[config.mk]
export PLATFORM = asap7
export DESIGN_NAME = timer_irq_ctrl
export DESIGN_NICKNAME = d
export VERILOG_FILES = /design/src/rtl/timer_irq_ctrl.sv
export SDC_FILE = /design/constraint.sdc
export NUM_CORES = 1
export LEC_CHECK = 0
export BUFFER_PORTS_ARGS = -buffer_cell BUFx2_ASAP7_75t_R
export CORE_MARGIN = 2
export CORE_UTILIZATION = 56
export CORNER = BC
export CTS_CLUSTER_DIAMETER = 20
export CTS_CLUSTER_SIZE = 28
export DETAILED_ROUTE_END_ITERATION = 10
export PLACE_DENSITY = 0.82
export SYNTH_ARGS = -nofsm -noshare
export SYNTH_HDL_FRONTEND = slang
export SYNTH_SLANG_ARGS = --single-unit
[constraint.sdc]
# times in ps, capacitances in fF
create_clock -name clk -period 318 [get_ports clk]
set_input_delay 0 -clock clk [delete_from_list [all_inputs] [get_ports clk]]
set_output_delay 0 -clock clk [all_outputs]
set_load 0.5 [all_outputs]
[src/rtl/timer_irq_ctrl.sv]
// timer_irq_ctrl: interrupt controller for the system timer's sources.
// Rising edges on irq_src_i latch into a pending register. Pending sources
// are masked by IRQ_EN and arbitrated by IRQ_PRIO. The winner is presented
// on irq_o/irq_id_o. Claim happens through a read of IRQ_CLAIM and complete
// through a write of IRQ_CLAIM.
//
// Bus handshake: there is no back-pressure. A write is accepted on every
// clock edge where we_i is high, with per-byte enables in sel_i. A read is
// accepted on every edge where rd_i is high. Its data appears on data_o
// after that edge and is held until the next rd_i. Any side effect of a
// read (a claim) happens at the rd_i edge.
module timer_irq_ctrl #(
  parameter int NSRC = 6
) (
  input  logic            clk,
  input  logic            rst,
  input  logic [7:0]      waddr_i,
  input  logic [31:0]     data_i,
  input  logic [3:0]      sel_i,
  input  logic            we_i,
  input  logic [7:0]      raddr_i,
  input  logic            rd_i,
  output logic [31:0]     data_o,
  input  logic [NSRC-1:0] irq_src_i,
  output logic            irq_o,
  output logic [2:0]      irq_id_o
);

  localparam logic [7:0] A_EN    = 8'h00;
  localparam logic [7:0] A_PEND  = 8'h04;
  localparam logic [7:0] A_PRIO  = 8'h08;
  localparam logic [7:0] A_CLAIM = 8'h0C;
  localparam logic [7:0] A_OVR   = 8'h10;

  typedef enum logic [1:0] {
    ST_IDLE    = 2'd0,
    ST_ARB     = 2'd1,
    ST_PEND    = 2'd2,
    ST_SERVICE = 2'd3
  } state_e;

  state_e            state_q, state_d;
  logic [NSRC-1:0]   en_src_q, en_src_d;
  logic              gen_q, gen_d;
  logic [NSRC-1:0]   pend_q, pend_d;
  logic [2*NSRC-1:0] prio_q, prio_d;
  logic [15:0]       ovr_q, ovr_d;
  logic [NSRC-1:0]   src_q, src_d;
  logic              arm_q, arm_d;
  logic [2:0]        id_q, id_d;
  logic [31:0]       data_q, data_d;

  logic              wr_en, wr_pend, wr_prio, wr_claim, wr_ovr;
  logic              rd_claim, complete;
  logic [31:0]       wmask;
  logic [NSRC-1:0]   rise, w1c, claim_clr, id_onehot, cand;
  logic              id_cand, ovr_hit;
  logic              win_vld;
  logic [2:0]        win_id;
  logic [1:0]        win_prio;
  logic [31:0]       rdata;
  logic              unused_data_bits;

  assign wr_en    = we_i && (waddr_i == A_EN);
  assign wr_pend  = we_i && (waddr_i == A_PEND);
  assign wr_prio  = we_i && (waddr_i == A_PRIO);
  assign wr_claim = we_i && (waddr_i == A_CLAIM);
  assign wr_ovr   = we_i && (waddr_i == A_OVR);
  assign rd_claim = rd_i && (raddr_i == A_CLAIM) && (state_q == ST_PEND);
  assign complete = wr_claim && sel_i[0] && (data_i[2:0] == id_q);
  assign wmask    = {{8{sel_i[3]}}, {8{sel_i[2]}}, {8{sel_i[1]}}, {8{sel_i[0]}}};
  assign cand     = pend_q & en_src_q;
  assign unused_data_bits = ^data_i[30:2*NSRC];

  // Byte-masked updates of the enable and priority registers.
  always_comb begin
    en_src_d = en_src_q;
    gen_d    = gen_q;
    prio_d   = prio_q;
    if (wr_en) begin
      if (sel_i[0]) en_src_d = data_i[NSRC-1:0];
      if (sel_i[3]) gen_d = data_i[31];
    end
    if (wr_prio) begin
      prio_d = (prio_q & ~wmask[2*NSRC-1:0]) | (data_i[2*NSRC-1:0] & wmask[2*NSRC-1:0]);
    end
  end

  // Edge detection, pending set/clear and overrun counting.
  // arm_q is low for the first cycle out of reset, so a level that was held
  // high across reset only loads src_q and is not taken as a fresh edge.
  always_comb begin
    src_d = irq_src_i;
    arm_d = 1'b1;
    rise  = arm_q ? (irq_src_i & ~src_q) : '0;
    w1c   = (wr_pend && sel_i[0]) ? data_i[NSRC-1:0] : '0;
    for (int k = 0; k < NSRC; k++) begin
      id_onehot[k] = (id_q == 3'(k));
    end
    claim_clr = rd_claim ? id_onehot : '0;
    id_cand   = |(cand & id_onehot);
    // A new edge beats a same-cycle W1C or claim and is not an overrun then.
    pend_d  = (pend_q & ~w1c & ~claim_clr) | rise;
    ovr_hit = |(rise & pend_q & ~w1c & ~claim_clr);
    ovr_d   = ovr_q;
    if (wr_ovr && (|sel_i)) begin
      ovr_d = '0;
    end else if (ovr_hit && (ovr_q != 16'hFFFF)) begin
      ovr_d = ovr_q + 16'd1;
    end
  end

  // Arbitration: highest priority value wins; ties go to the lowest index.
  always_comb begin
    win_vld  = 1'b0;
    win_id   = '0;
    win_prio = '0;
    for (int k = 0; k < NSRC; k++) begin
      if (cand[k] && (!win_vld || (prio_q[2*k +: 2] > win_prio))) begin
        win_vld  = 1'b1;
        win_id   = 3'(k);
        win_prio = prio_q[2*k +: 2];
      end
    end
  end

  // Presentation FSM next state and winner latch.
  always_comb begin
    state_d = state_q;
    id_d    = id_q;
    case (state_q)
      ST_IDLE: begin
        if (gen_q && win_vld) state_d = ST_ARB;
      end
      ST_ARB: begin
        if (!gen_q) begin
          state_d = ST_IDLE;
        end else begin
          id_d    = win_id;
          state_d = ST_PEND;
        end
      end
      ST_PEND: begin
        if (!gen_q) begin
          state_d = ST_IDLE;
        end else if (rd_claim) begin
          state_d = ST_SERVICE;
        end else if (!id_cand) begin
          state_d = ST_IDLE;
        end
      end
      ST_SERVICE: begin
        if (complete) state_d = ST_IDLE;
      end
      default: state_d = ST_IDLE;
    endcase
  end

  // Read mux. data_o only updates on a read strobe.
  always_comb begin
    rdata = '0;
    case (raddr_i)
      A_EN:    rdata = {gen_q, {(31-NSRC){1'b0}}, en_src_q};
      A_PEND:  rdata = {{(32-NSRC){1'b0}}, pend_q};
      A_PRIO:  rdata = {{(32-2*NSRC){1'b0}}, prio_q};
      A_CLAIM: rdata = (state_q == ST_PEND) ? {1'b1, 28'b0, id_q} : '0;
      A_OVR:   rdata = {16'b0, ovr_q};
      default: rdata = '0;
    endcase
    data_d = rd_i ? rdata : data_q;
  end

  // State and register flops with synchronous reset.
  always_ff @(posedge clk) begin
    if (rst) begin
      state_q  <= ST_IDLE;
      en_src_q <= '0;
      gen_q    <= 1'b0;
      pend_q   <= '0;
      prio_q   <= '0;
      ovr_q    <= '0;
      src_q    <= '0;
      arm_q    <= 1'b0;
      id_q     <= '0;
      data_q   <= '0;
    end else begin
      state_q  <= state_d;
      en_src_q <= en_src_d;
      gen_q    <= gen_d;
      pend_q   <= pend_d;
      prio_q   <= prio_d;
      ovr_q    <= ovr_d;
      src_q    <= src_d;
      arm_q    <= arm_d;
      id_q     <= id_d;
      data_q   <= data_d;
    end
  end

  assign data_o   = data_q;
  assign irq_o    = (state_q == ST_PEND);
  assign irq_id_o = id_q;

endmodule
==> impl_results.md, run 1 <==
* GRT Max-Usage Layer: M3
* Worst Path Max Fanout at 11
* Startpoint Class: flip-flop
* Commonest non-fill, non-tap cell in the layout: BUFx2
* Mean routed wirelength per cell at 2.137 um
* Final hold slack at 2.616 ps
* Fin crit share at 95.72%
* Avg Cell Area, Syn at 0.1255 um2
* Via count at 5,035
* M2 track demand over resource at 17.58%
* CP Data Arrival Time at 344 ps
* Leakage power at 44.50 nW
* Tightest Pin Transition at 131.1 ps
* Hold Startpoint: rd_i
* Worst R2R Path Depth at 9
* Slowest-stage cell, CP: OR5x1
* Initial Util at 57.99%
* Total Routing Usage GR at 8.544%
* Worst skew pair latency at 48 ps
* CP Capture Type: flip-flop
* Worst vdd ir at 6.567 mV
* Reg2reg end: ovr_q[13]
* M4 usage at 2.859%
* Commonest non-fill, non-tap cells in the layout: 146 x BUFx2, 70 x DFFHQNx1, 55 x INVx1
* Comb power frac at 12.1%
* Delay-heaviest family, CP: simple AND/OR/NAND/NOR gates
* Critical path type: flip-flop to flip-flop
* Dpl hpwl at 1.066 mm
* Die Y at 14.27 um
* FF-to-FF Start: state_q[0]
* Routed wire length at 1.462 mm
* Largest net degree at the start of global routing at 31
* Area growth syn-to-layout at 21.97%
* RSZ-0062 raised after global routing: false
* Req. time, crit path at 358 ps
* Post-route DRC at 0
* Vias/cell at 7.361
* IO Port Bufs at 63
* Sequential Power Share at 46.5%
* Crit-path cells: INVx1 > OR5x1 > NOR3x1 > OR4x1 > AND4x1 > AO211x2 > OR4x1 > XOR2x2 > AND2x2
* Clock Tree Root: BUFx2
* Crit path buf inv count at 1
* Pint at 0.0005595 W
* I/O pin total at 98
* Clock-pin slew on the worst setup and hold paths at 29 ps
* Final setup vio count at 0
* Most frequent CP cell: OR4x1
* Asr flop ratio synth at 0%
* Row cnt at 37
* Synthesized cell area at 59.12 um2
* Synth warn at 1
* Num Clock Sinks at 70
* Vias in the first global route at 4,668
* Clock share of power at 41.4%
* Yosys cell types at 39
* GR Overflow Total at 0
* Hold path endpoint: pend_q[1]
* Register-to-register setup slack at 14 ps
* Diodes inserted at 0
* Clk buf depth at 2
* Final Skew at 4.059 ps
* Hold Fails Final Rpt at 0
* Final Net Count at 667
* Synthesized flop and latch total at 70
* Hold Path Class: input pin to flip-flop
* Sw frac at 24.80%
* Syn Inst Count at 471
* Ys flop type: DFFHQNx1
* H-Tree Depth at 3
* Die area at 203.7 um2
* Die W at 14.27 um
* CP peak stage delay at 56 ps
* Slew headroom at 59.03%
* Drt pass-1 iters at 4
* Fin. max-slew vios at 0
* DR iter-0 viols at 122
* Antenna violation net count after detailed routing at 0
* Max-cap viol count at 0
* Post-CTS Setup Repair Bufs at 0
* Fillcell total at 519
* Psw at 0.0001845 W
* Share of cells above drive strength 1 at 46.07%
* GPL Wtd Cong at 0.5890
* Hold Path Stages at 5
* Register area share after synthesis at 34.53%
* Outcome: completed
* Min Tclk post-route at 304.4 ps
* Core footprint at 102.0 um2
* Fmax achieved at 3285 MHz
* Setup TNS at 0 ps
* Global-route wire length before repair at 2.314 mm
* GRT M3 Usage at 17.72%
* CTS buffer count at 9
* CTS tree: built
* Pwr per Cell Area at 10,320 nW/um2
[Yosys cell counts (2+ instances only)]
cell | number | area, um2
DFFHQNx1 | 70 | 20.41
INVx1 | 55 | 2.406
OA211x2 | 40 | 4.666
BUFx2 | 34 | 2.479
NAND2x1 | 31 | 2.712
OA21x2 | 26 | 2.654
AND3x1 | 25 | 2.187
OR3x1 | 24 | 2.100
NOR2x1 | 19 | 1.662
AND2x2 | 18 | 1.575
OAI21x1 | 16 | 1.866
OR4x1 | 16 | 1.633
AO21x1 | 12 | 1.050
OR5x1 | 10 | 1.166
NOR3x1 | 8 | 1.283
OR2x2 | 7 | 0.6124
AOI211x1 | 6 | 1.050
OA22x2 | 6 | 0.8748
XOR2x2 | 6 | 0.9623
AND4x1 | 5 | 0.5103
AOI221x1 | 4 | 0.8165
AND4x2 | 3 | 0.3499
AND5x1 | 3 | 0.3499
BUFx3 | 3 | 0.2624
MAJx2 | 3 | 0.3937
XOR2x1 | 3 | 0.5249
AO221x1 | 2 | 0.2916
AO32x1 | 2 | 0.2333
AOI22x1 | 2 | 0.2916
BUFx6f | 2 | 0.2916
OA33x2 | 2 | 0.2916
[state kept, by name, indices dropped and copies added, names as in the netlist]
register and flops:
data_o 17, ovr_q 16, prio_q 12, en_src_q 6, pend_q 6, src_q 6
irq_id_o 3, state_q 2, arm_q 1, gen_q 1
[through the flow]
step | util (%) | power [W] | std cells | setup WS (ps) | instance area, um2
detailed placement | 63.18 | 0.0004312 | 594 | 18.08 | 64.41
CTS | 70.66 | 0.0007430 | 683 | 18.59 | 72.04
global placement | 63.18 | 0.0004298 | 594 | 24.87 | 64.41
finish | 70.73 | 0.0007441 | 684 | 13.62 | 72.11
floorplan | - | 0.0004099 | 485 | 34.13 | 59.73
global route | 70.73 | 0.0007588 | 684 | 8.131 | 72.11
[power by group through the flow]
stage               Combinational [W]  Sequential [W]  Clock (W)
finish                      0.0000898        0.000346   0.000308
global route                0.0000942        0.000346   0.000318
CTS                         0.0000885        0.000346   0.000309
detailed placement          0.0000725        0.000359          0
global placement            0.0000714        0.000358          0
floorplan                   0.0000519        0.000358          0
[how the worst max path moves through the flow]
stage,from,end,slack [ps],cells after the start
detailed placement,state_q[0],ovr_q[13],18,9
global route,state_q[0],ovr_q[13],8,9
floorplan,en_src_q[0],irq_id_o[1],34,9
global placement,state_q[0],ovr_q[13],25,9
CTS,state_q[0],ovr_q[13],19,9
finish,state_q[0],ovr_q[13],14,9
[worst min-delay path, delay by kind of cell]
| family | cells | cell delay, ps |
|---|---|---|
| AOI/OAI and AO/OA | 1 | 16 |
| buffers and inverters | 1 | 13 |
| and+or+nand+nor | 3 | 35 |
[per-layer routing]
metal,routed length [um],part of all wire (%),up-vias
M7,0,0,-
M6,0,0,0
M2,489,33,2662
M4,171,12,73
M5,72,4.9,0
M3,729,50,380
M1,-,-,1920
[cell type report]
type	count	area [um2]	share of cell area (%)
Tap cell	74	2.158	2.992
Clock inverter	3	0.3062	0.4246
Clock buffer	13	1.997	2.770
Multi-Input combinational cell	306	33.23	46.08
Inverter	55	2.406	3.336
Timing Repair Buffer	148	10.95	15.18
Sequential cell	70	20.41	28.31
Tie cell	15	0.6561	0.9098
[what timing repair did]
item,CTS,global route
resized for setup,0,0
endpoints found under the hold margin,42,1
hold buffers,73,1
[logic make-up (layout without fill, tap and decap cells)]
| family | Yosys count | count (layout) | share of synthesized area (%) |
|---|---|---|---|
| AOI/OAI and AO/OA | 122 | 122 | 25.03 |
| xor gates and xnor gates | 10 | 10 | 2.787 |
| adders and majority gates | 3 | 3 | 0.6658 |
| buffers and inverters | 94 | 219 | 9.199 |
| DFF | 70 | 70 | 34.53 |
| other | 1 | 15 | 0.07398 |
| and+or+nand+nor | 171 | 171 | 27.72 |
Note: power is estimated with default switching activity, not from simulation.
==> run 2, diff against run 1 <==
REMOVE_ABC_BUFFERS = 1   (was not set)
==> run 2 against run 1 <==
Power decreased by 8.6%. Via count shrank 2.0%. Register-to-register slack better by 4 ps. Clock skew is 0.18 ps lower. Sequential share of layout area grew 0.37 points. Critical path type unchanged. Largest power group unchanged.
==> impl_results.md, run 2 (synthesis results as in run 1) <==
* Row cnt at 37 (unchanged)
* Mean routed wirelength per cell at 2.118 um (was 2.137 um)
* Max-cap viol count at 0 (unchanged)
* Routed wire length at 1.438 mm (was 1.462 mm)
* Largest net degree at the start of global routing at 28 (was 31)
* Commonest non-fill, non-tap cell in the layout: BUFx2 (unchanged)
* Clock-pin slew on the worst setup and hold paths at 26 ps (was 29 ps)
* DRT M2 WL at 460 um (was 489 um)
* Number of flip-flops in the largest register at 17 (unchanged)
* Fin. max-slew vios at 0 (unchanged)
* Register-to-register setup slack at 17 ps (was 14 ps)
* Final Skew at 3.879 ps (was 4.059 ps)
* Pint at 0.0005114 W (was 0.0005595 W)
* Area growth syn-to-layout at 20.39% (was 21.97%)
* H-Tree Depth at 3 (unchanged)
* Worst vdd ir at 3.556 mV (was 6.567 mV)
* CP Capture Type: flip-flop (unchanged)
* GPL Wtd Cong at 0.6292 (was 0.5890)
* Psw at 0.0001684 W (was 0.0001845 W)
* Clock share of power at 36.1% (was 41.4%)
* IO Port Bufs at 63 (unchanged)
* Crit path buf inv count at 1 (unchanged)
* DR iter-0 viols at 118 (was 122)
* Vias/cell at 7.268 (was 7.361)
* I/O pin total at 98 (unchanged)
* Pwr per Cell Area at 9551 nW/um2 (was 10,320 nW/um2)
* Num Clock Sinks at 70 (unchanged)
* Outcome: completed (unchanged)
* Dpl hpwl at 1.042 mm (was 1.066 mm)
* Fmax achieved at 3327 MHz (was 3285 MHz)
* CP peak stage delay at 56 ps (about the same)
* WL M3 at 718 um (was 729 um)
* Hold Path Class: input pin to flip-flop (unchanged)
* Vias in the first global route at 4,541 (was 4,668)
* Clk buf depth at 2 (unchanged)
* Total Routing Usage GR at 8.330% (was 8.544%)
* Core footprint at 102.0 um2 (unchanged)
* Final Net Count at 662 (was 667)
* CTS tree: built (unchanged)
* CP Data Arrival Time at 341 ps (was 344 ps)
* Worst skew pair latency at 47 ps (was 48 ps)
* Global-route wire length before repair at 2.240 mm (was 2.314 mm)
* Startpoint Class: flip-flop (unchanged)
* Tightest Pin Transition at 113.9 ps (was 131.1 ps)
* Delay-heaviest family, CP: simple AND/OR/NAND/NOR gates (unchanged)
* Most frequent CP cell: OR4x1 (unchanged)
* Sequential Power Share at 51.0% (was 46.5%)
* Sw frac at 24.77% (was 24.80%)
* Final setup vio count at 0 (unchanged)
* Post-route DRC at 0 (unchanged)
* Clock Tree Root: BUFx2 (unchanged)
* Diodes inserted at 0 (unchanged)
* M4 routed WL at 170 um (was 171 um)
* Hold Fails Final Rpt at 0 (unchanged)
* Drt pass-1 iters at 4 (unchanged)
* Setup TNS at 0 ps (unchanged)
* Req. time, crit path at 358 ps (about the same)
* Commonest non-fill, non-tap cells in the layout: 146 x BUFx2, 70 x DFFHQNx1, 55 x INVx1 (unchanged)
* Antenna violation net count after detailed routing at 0 (unchanged)
* CTS buffer count at 9 (unchanged)
* Slowest-stage cell, CP: OR5x1 (unchanged)
* Share of cells above drive strength 1 at 45.62% (was 46.07%)
* Die Y at 14.27 um (unchanged)
* RSZ-0062 raised after global routing: false (unchanged)
* Die area at 203.7 um2 (unchanged)
* Initial Util at 57.99% (unchanged)
* Crit-path cells: INVx1 > OR5x1 > NOR3x1 > OR4x1 > AND4x1 > AO211x2 > OR4x1 > XOR2x2 > AND2x2 (unchanged)
* Critical path type: flip-flop to flip-flop (unchanged)
* Worst Path Max Fanout at 11 (unchanged)
* Slew headroom at 64.39% (was 59.03%)
* GR Overflow Total at 0 (unchanged)
* Final hold slack at 4.441 ps (was 2.616 ps)
* Fillcell total at 484 (was 519)
* Min Tclk post-route at 300.6 ps (was 304.4 ps)
* Die W at 14.27 um (unchanged)
* Fin crit share at 94.52% (was 95.72%)
* Comb power frac at 12.9% (was 12.1%)
* Via count at 4,935 (was 5,035)
* Leakage power at 43.36 nW (was 44.50 nW)
## run 2: cell count changes in the layout (fill, tap and decap cells not counted)
cell / previous run / this run
BUFx12: 2 / 1
BUFx4f: 0 / 2
INVx6: 2 / 0
BUFx24: 2 / 1
BUFx3: 11 / 8
## run 2: worst paths after layout
path                            startpoint         to  depth (start not counted)
worst max-delay path            state_q[0]  ovr_q[13]                          9
worst max register to register  state_q[0]  ovr_q[13]                          9
worst min-delay path                   rst  data_o[3]                          4
worst min register to register   data_o[5]  data_o[5]                          1
## run 2: repair_timing
item | in CTS | in global routing
resized for setup | 0 | 0
setup buffers | 0 | 0
hold buffers | 69 | 3
endpoints found under the hold margin | 42 | 4
## run 2: power by group through the flow
stage | Clock (W) | Combinational [W] | Sequential, W
after global placement | 0 | 0.0000698 | 0.000359
after detailed placement | 0 | 0.0000705 | 0.000360
after global routing | 0.000254 | 0.0000919 | 0.000347
after floorplan | 0 | 0.0000411 | 0.000359
after CTS | 0.000244 | 0.0000857 | 0.000346
final | 0.000245 | 0.0000878 | 0.000347
## run 2: worst register-to-register path: stages (launching register included)
cell and delay [ps]:
DFFHQNx1 52, INVx1 17, OR5x1 56, NOR3x1 21
OR4x1 17, AND4x1 29, AO211x2 35, OR4x1 26
XOR2x2 27, AND2x2 14
## run 2: per-stage QoR
step / cell area [um2] / setup slack [ps] / total power [W] / utilization (%) / instances
after floorplan: 56.70 / 30.92 / 0.0004003 / - / 446
after global placement: 64.15 / 22.80 / 0.0004292 / 62.92 / 591
after detailed placement: 64.15 / 20.51 / 0.0004302 / 62.92 / 591
after CTS: 70.96 / 23.19 / 0.0006761 / 69.60 / 676
after global routing: 71.18 / 11.25 / 0.0006932 / 69.81 / 679
final: 71.18 / 17.41 / 0.0006798 / 69.81 / 679
## run 2: per-layer routing
layer / track usage [%] / vias to the layer above / part of all wire, %
M1: - / 1911 / -
M2: 16.95 / 2553 / 32
M3: 17.16 / 388 / 50
M4: 2.764 / 83 / 12
M5: 3.602 / 0 / 6.1
M6: 0 / 0 / 0
M7: 0 / - / 0
## run 2: final cells by class
class / count / area (um2) / area share, %
Sequential cell: 70 / 20.41 / 28.68
Multi-Input combinational cell: 306 / 33.23 / 46.68
Inverter: 55 / 2.406 / 3.380
Tap cell: 74 / 2.158 / 3.032
Clock buffer: 15 / 1.706 / 2.397
Tie cell: 15 / 0.6561 / 0.9218
Timing Repair Buffer: 143 / 10.54 / 14.81
Clock inverter: 1 / 0.07290 / 0.1024
==> run 3, diff against run 2 <==
CORE_UTILIZATION = 45   (was 56)
PLACE_DENSITY = 0.69   (was 0.82)
REMOVE_ABC_BUFFERS = not set   (was 1)
==> run 3 against run 2 <==
Cell count grew 1.5%. Cell area grew 1.2%. Clock power grew 22%. Largest cell class unchanged.
==> impl_results.md, run 3 (synthesis results as in run 1) <==
* Outcome: completed (unchanged)
* Global-route wire length before repair at 2.283 mm (was 2.240 mm)
* Worst vdd ir at 4.002 mV (was 3.556 mV)
* Most frequent CP cell: OR5x1 (was OR4x1)
* Hold Path Stages at 4 (unchanged)
* Clock-pin slew on the worst setup and hold paths at 18 ps (was 26 ps)
* Min Tclk post-route at 299.8 ps (was 300.6 ps)
* Clk buf depth at 2 (unchanged)
* M4 routed WL at 150 um (was 170 um)
* Die area at 239.1 um2 (was 203.7 um2)
* Total Routing Usage GR at 7.343% (was 8.330%)
* Fillcell total at 701 (was 484)
* Final Skew at 3.566 ps (was 3.879 ps)
* CTS tree: built (unchanged)
* Max-cap viol count at 0 (unchanged)
* Hold Path Class: input pin to flip-flop (unchanged)
* RSZ-0062 raised after global routing: false (unchanged)
* FF-to-FF Start: pend_q[1] (was state_q[0])
* Req. time, crit path at 359 ps (was 358 ps)
* Fmax achieved at 3336 MHz (was 3327 MHz)
* Vias/cell at 7.094 (was 7.268)
* Die Y at 15.46 um (was 14.27 um)
* Reg2reg end: irq_id_o[1] (was ovr_q[13])
* Commonest non-fill, non-tap cells in the layout: 134 x BUFx2, 70 x DFFHQNx1, 55 x INVx1 (was 146 x BUFx2, 70 x DFFHQNx1, 55 x INVx1)
* Cell count along the critical path at 9 (unchanged)
* Psw at 0.0001776 W (was 0.0001684 W)
* Diodes inserted at 0 (unchanged)
* Final setup vio count at 0 (unchanged)
* Crit path buf inv count at 0 (was 1)
* Comb power frac at 12.0% (was 12.9%)
* Core footprint at 126.1 um2 (was 102.0 um2)
* M4 usage at 2.748% (was 2.764%)
* Routed wire length at 1.455 mm (was 1.438 mm)
* Pwr per Cell Area at 10,210 nW/um2 (was 9551 nW/um2)
* Delay-heaviest family, CP: compound AO/OA/AOI/OAI gates (was simple AND/OR/NAND/NOR gates)
* CP endpoint: irq_id_o[1] (was ovr_q[13])
* Fin crit share at 94.27% (was 94.52%)
* Worst skew pair latency at 49 ps (was 47 ps)
* CP Capture Type: flip-flop (unchanged)
* Clock share of power at 40.8% (was 36.1%)
* Post-route DRC at 0 (unchanged)
* Clock Tree Root: BUFx4 (was BUFx2)
* Slowest-stage cell, CP: DFFHQNx1 (was OR5x1)
* Pint at 0.0005582 W (was 0.0005114 W)
* Worst R2R Path Depth at 9 (unchanged)
* Row cnt at 41 (was 37)
* Crit-path cells: OA33x2 > AND3x1 > OR5x1 > AO32x1 > AO221x1 > AOI22x1 > OR5x1 > AND4x2 > AO33x2 (was INVx1 > OR5x1 > NOR3x1 > OR4x1 > AND4x1 > AO211x2 > OR4x1 > XOR2x2 > AND2x2)
* H-Tree Depth at 3 (unchanged)
* Die W at 15.46 um (was 14.27 um)
* Final Net Count at 664 (was 662)
* Via count at 4,888 (was 4,935)
* CTS buffer count at 9 (unchanged)
* Dpl ws at 18.69 ps (was 20.51 ps)
* Sequential Power Share at 47.2% (was 51.0%)
* DRT M2 WL at 541 um (was 460 um)
* Dpl hpwl at 1.086 mm (was 1.042 mm)
* Tightest Pin Transition at 128.9 ps (was 113.9 ps)
* Commonest non-fill, non-tap cell in the layout: BUFx2 (unchanged)
* CP Data Arrival Time at 340 ps (was 341 ps)
* Leakage power at 44.28 nW (was 43.36 nW)
* WL M3 at 674 um (was 718 um)
* Slew headroom at 59.72% (was 64.39%)
* IO Port Bufs at 63 (unchanged)
* Fin worst setup slack at 18.23 ps (was 17.41 ps)
* Fin. max-slew vios at 0 (unchanged)
* DR iter-0 viols at 116 (was 118)
* Share of cells above drive strength 1 at 45.80% (was 45.62%)
* Mean routed wirelength per cell at 2.112 um (was 2.118 um)
* M2 track demand over resource at 15.87% (was 16.95%)
* I/O pin total at 98 (unchanged)
* Register-to-register setup slack at 18 ps (was 17 ps)
* GRT M3 Usage at 13.98% (was 17.16%)
* Setup TNS at 0 ps (unchanged)
* Critical path type: flip-flop to flip-flop (unchanged)
* Worst Path Max Fanout at 7 (was 11)
* Num Clock Sinks at 70 (unchanged)
* Largest net degree at the start of global routing at 31 (was 28)
* Sw frac at 24.13% (was 24.77%)
* CP peak stage delay at 56 ps (about the same)
* GPL Wtd Cong at 0.5918 (was 0.6292)
* Post-CTS Setup Repair Bufs at 0 (unchanged)
* Antenna violation net count after detailed routing at 0 (unchanged)
* Hold Fails Final Rpt at 0 (unchanged)
* Critical Path Start: pend_q[1] (was state_q[0])
* Initial Util at 46.87% (was 57.99%)
* Number of flip-flops in the largest register at 17 (unchanged)
* GRT Max-Usage Layer: M2 (was M3)
* GR Overflow Total at 0 (unchanged)
* Area growth syn-to-layout at 21.90% (was 20.39%)
* Startpoint Class: flip-flop (unchanged)
* Vias in the first global route at 4,505 (was 4,541)
* Drt pass-1 iters at 4 (unchanged)
[run 3: changes by cell type in the layout (fill, tap and decap cells not counted)]
cell    previous run  this run
BUFx2            146       134
BUFx3              8        11
BUFx4              0         9
BUFx12             1         0
INVx3              1         3
BUFx24             1         2
[run 3: worst min path at each step]
stage,from,end
after global placement,irq_src_i[1],src_q[1]
after global routing,rd_i,pend_q[1]
after detailed placement,irq_src_i[3],src_q[3]
after floorplan,rst,irq_id_o[2]
final,rst,state_q[1]
after CTS,data_i[3],en_src_q[3]
[run 3: area by class of cell]
type | instances | area (um2) | area share, %
flip-flops and latches | 70 | 20.41 | 28.32
tie cells | 15 | 0.6561 | 0.9104
clock inverters | 3 | 0.2187 | 0.3035
clock buffers | 13 | 2.027 | 2.812
repair buffers | 145 | 10.73 | 14.89
multi-input cells | 306 | 33.23 | 46.11
inverters | 55 | 2.406 | 3.338
well taps | 82 | 2.391 | 3.318
[run 3: per-layer routing]
metal  vias to the layer above  part of all wire (%)
M7                           -                     0
M6                           0                     0
M5                           0                   6.1
M4                          75                    10
M3                         288                    46
M2                        2610                    37
M1                        1915                     -
[run 3: tightest hold or removal path, delay by kind of cell]
family / cells / cell delay, ps
compound gates: 1 / 13
buf+inv: 3 / 52
[run 3: per-stage QoR]
step                total power [W]  hold slack [ps]  std cells  instance area (um2)  utilization [%]
floorplan                 0.0004099           -3.318        485                59.73                -
global placement          0.0004299            16.35        602                64.65            51.25
detailed placement        0.0004310            16.45        602                64.65            51.25
CTS                       0.0007364           0.4615        687                71.92            57.02
global route              0.0007521            3.837        689                72.07            57.14
finish                    0.0007358            5.289        689                72.07            57.14
[run 3: what timing repair did]
item                                   in CTS  in global routing
hold buffers                               69                  2
endpoints found under the hold margin      42                  5
resized for setup                           0                  0
[run 3: power by group through the flow]
stage                     combinational (W)  clock [W]  sequential, W
after floorplan                   0.0000519          0       0.000358
after global placement            0.0000710          0       0.000359
after detailed placement          0.0000720          0       0.000359
after CTS                         0.0000873   0.000302       0.000347
after global routing              0.0000933   0.000312       0.000347
final                             0.0000885   0.000300       0.000347
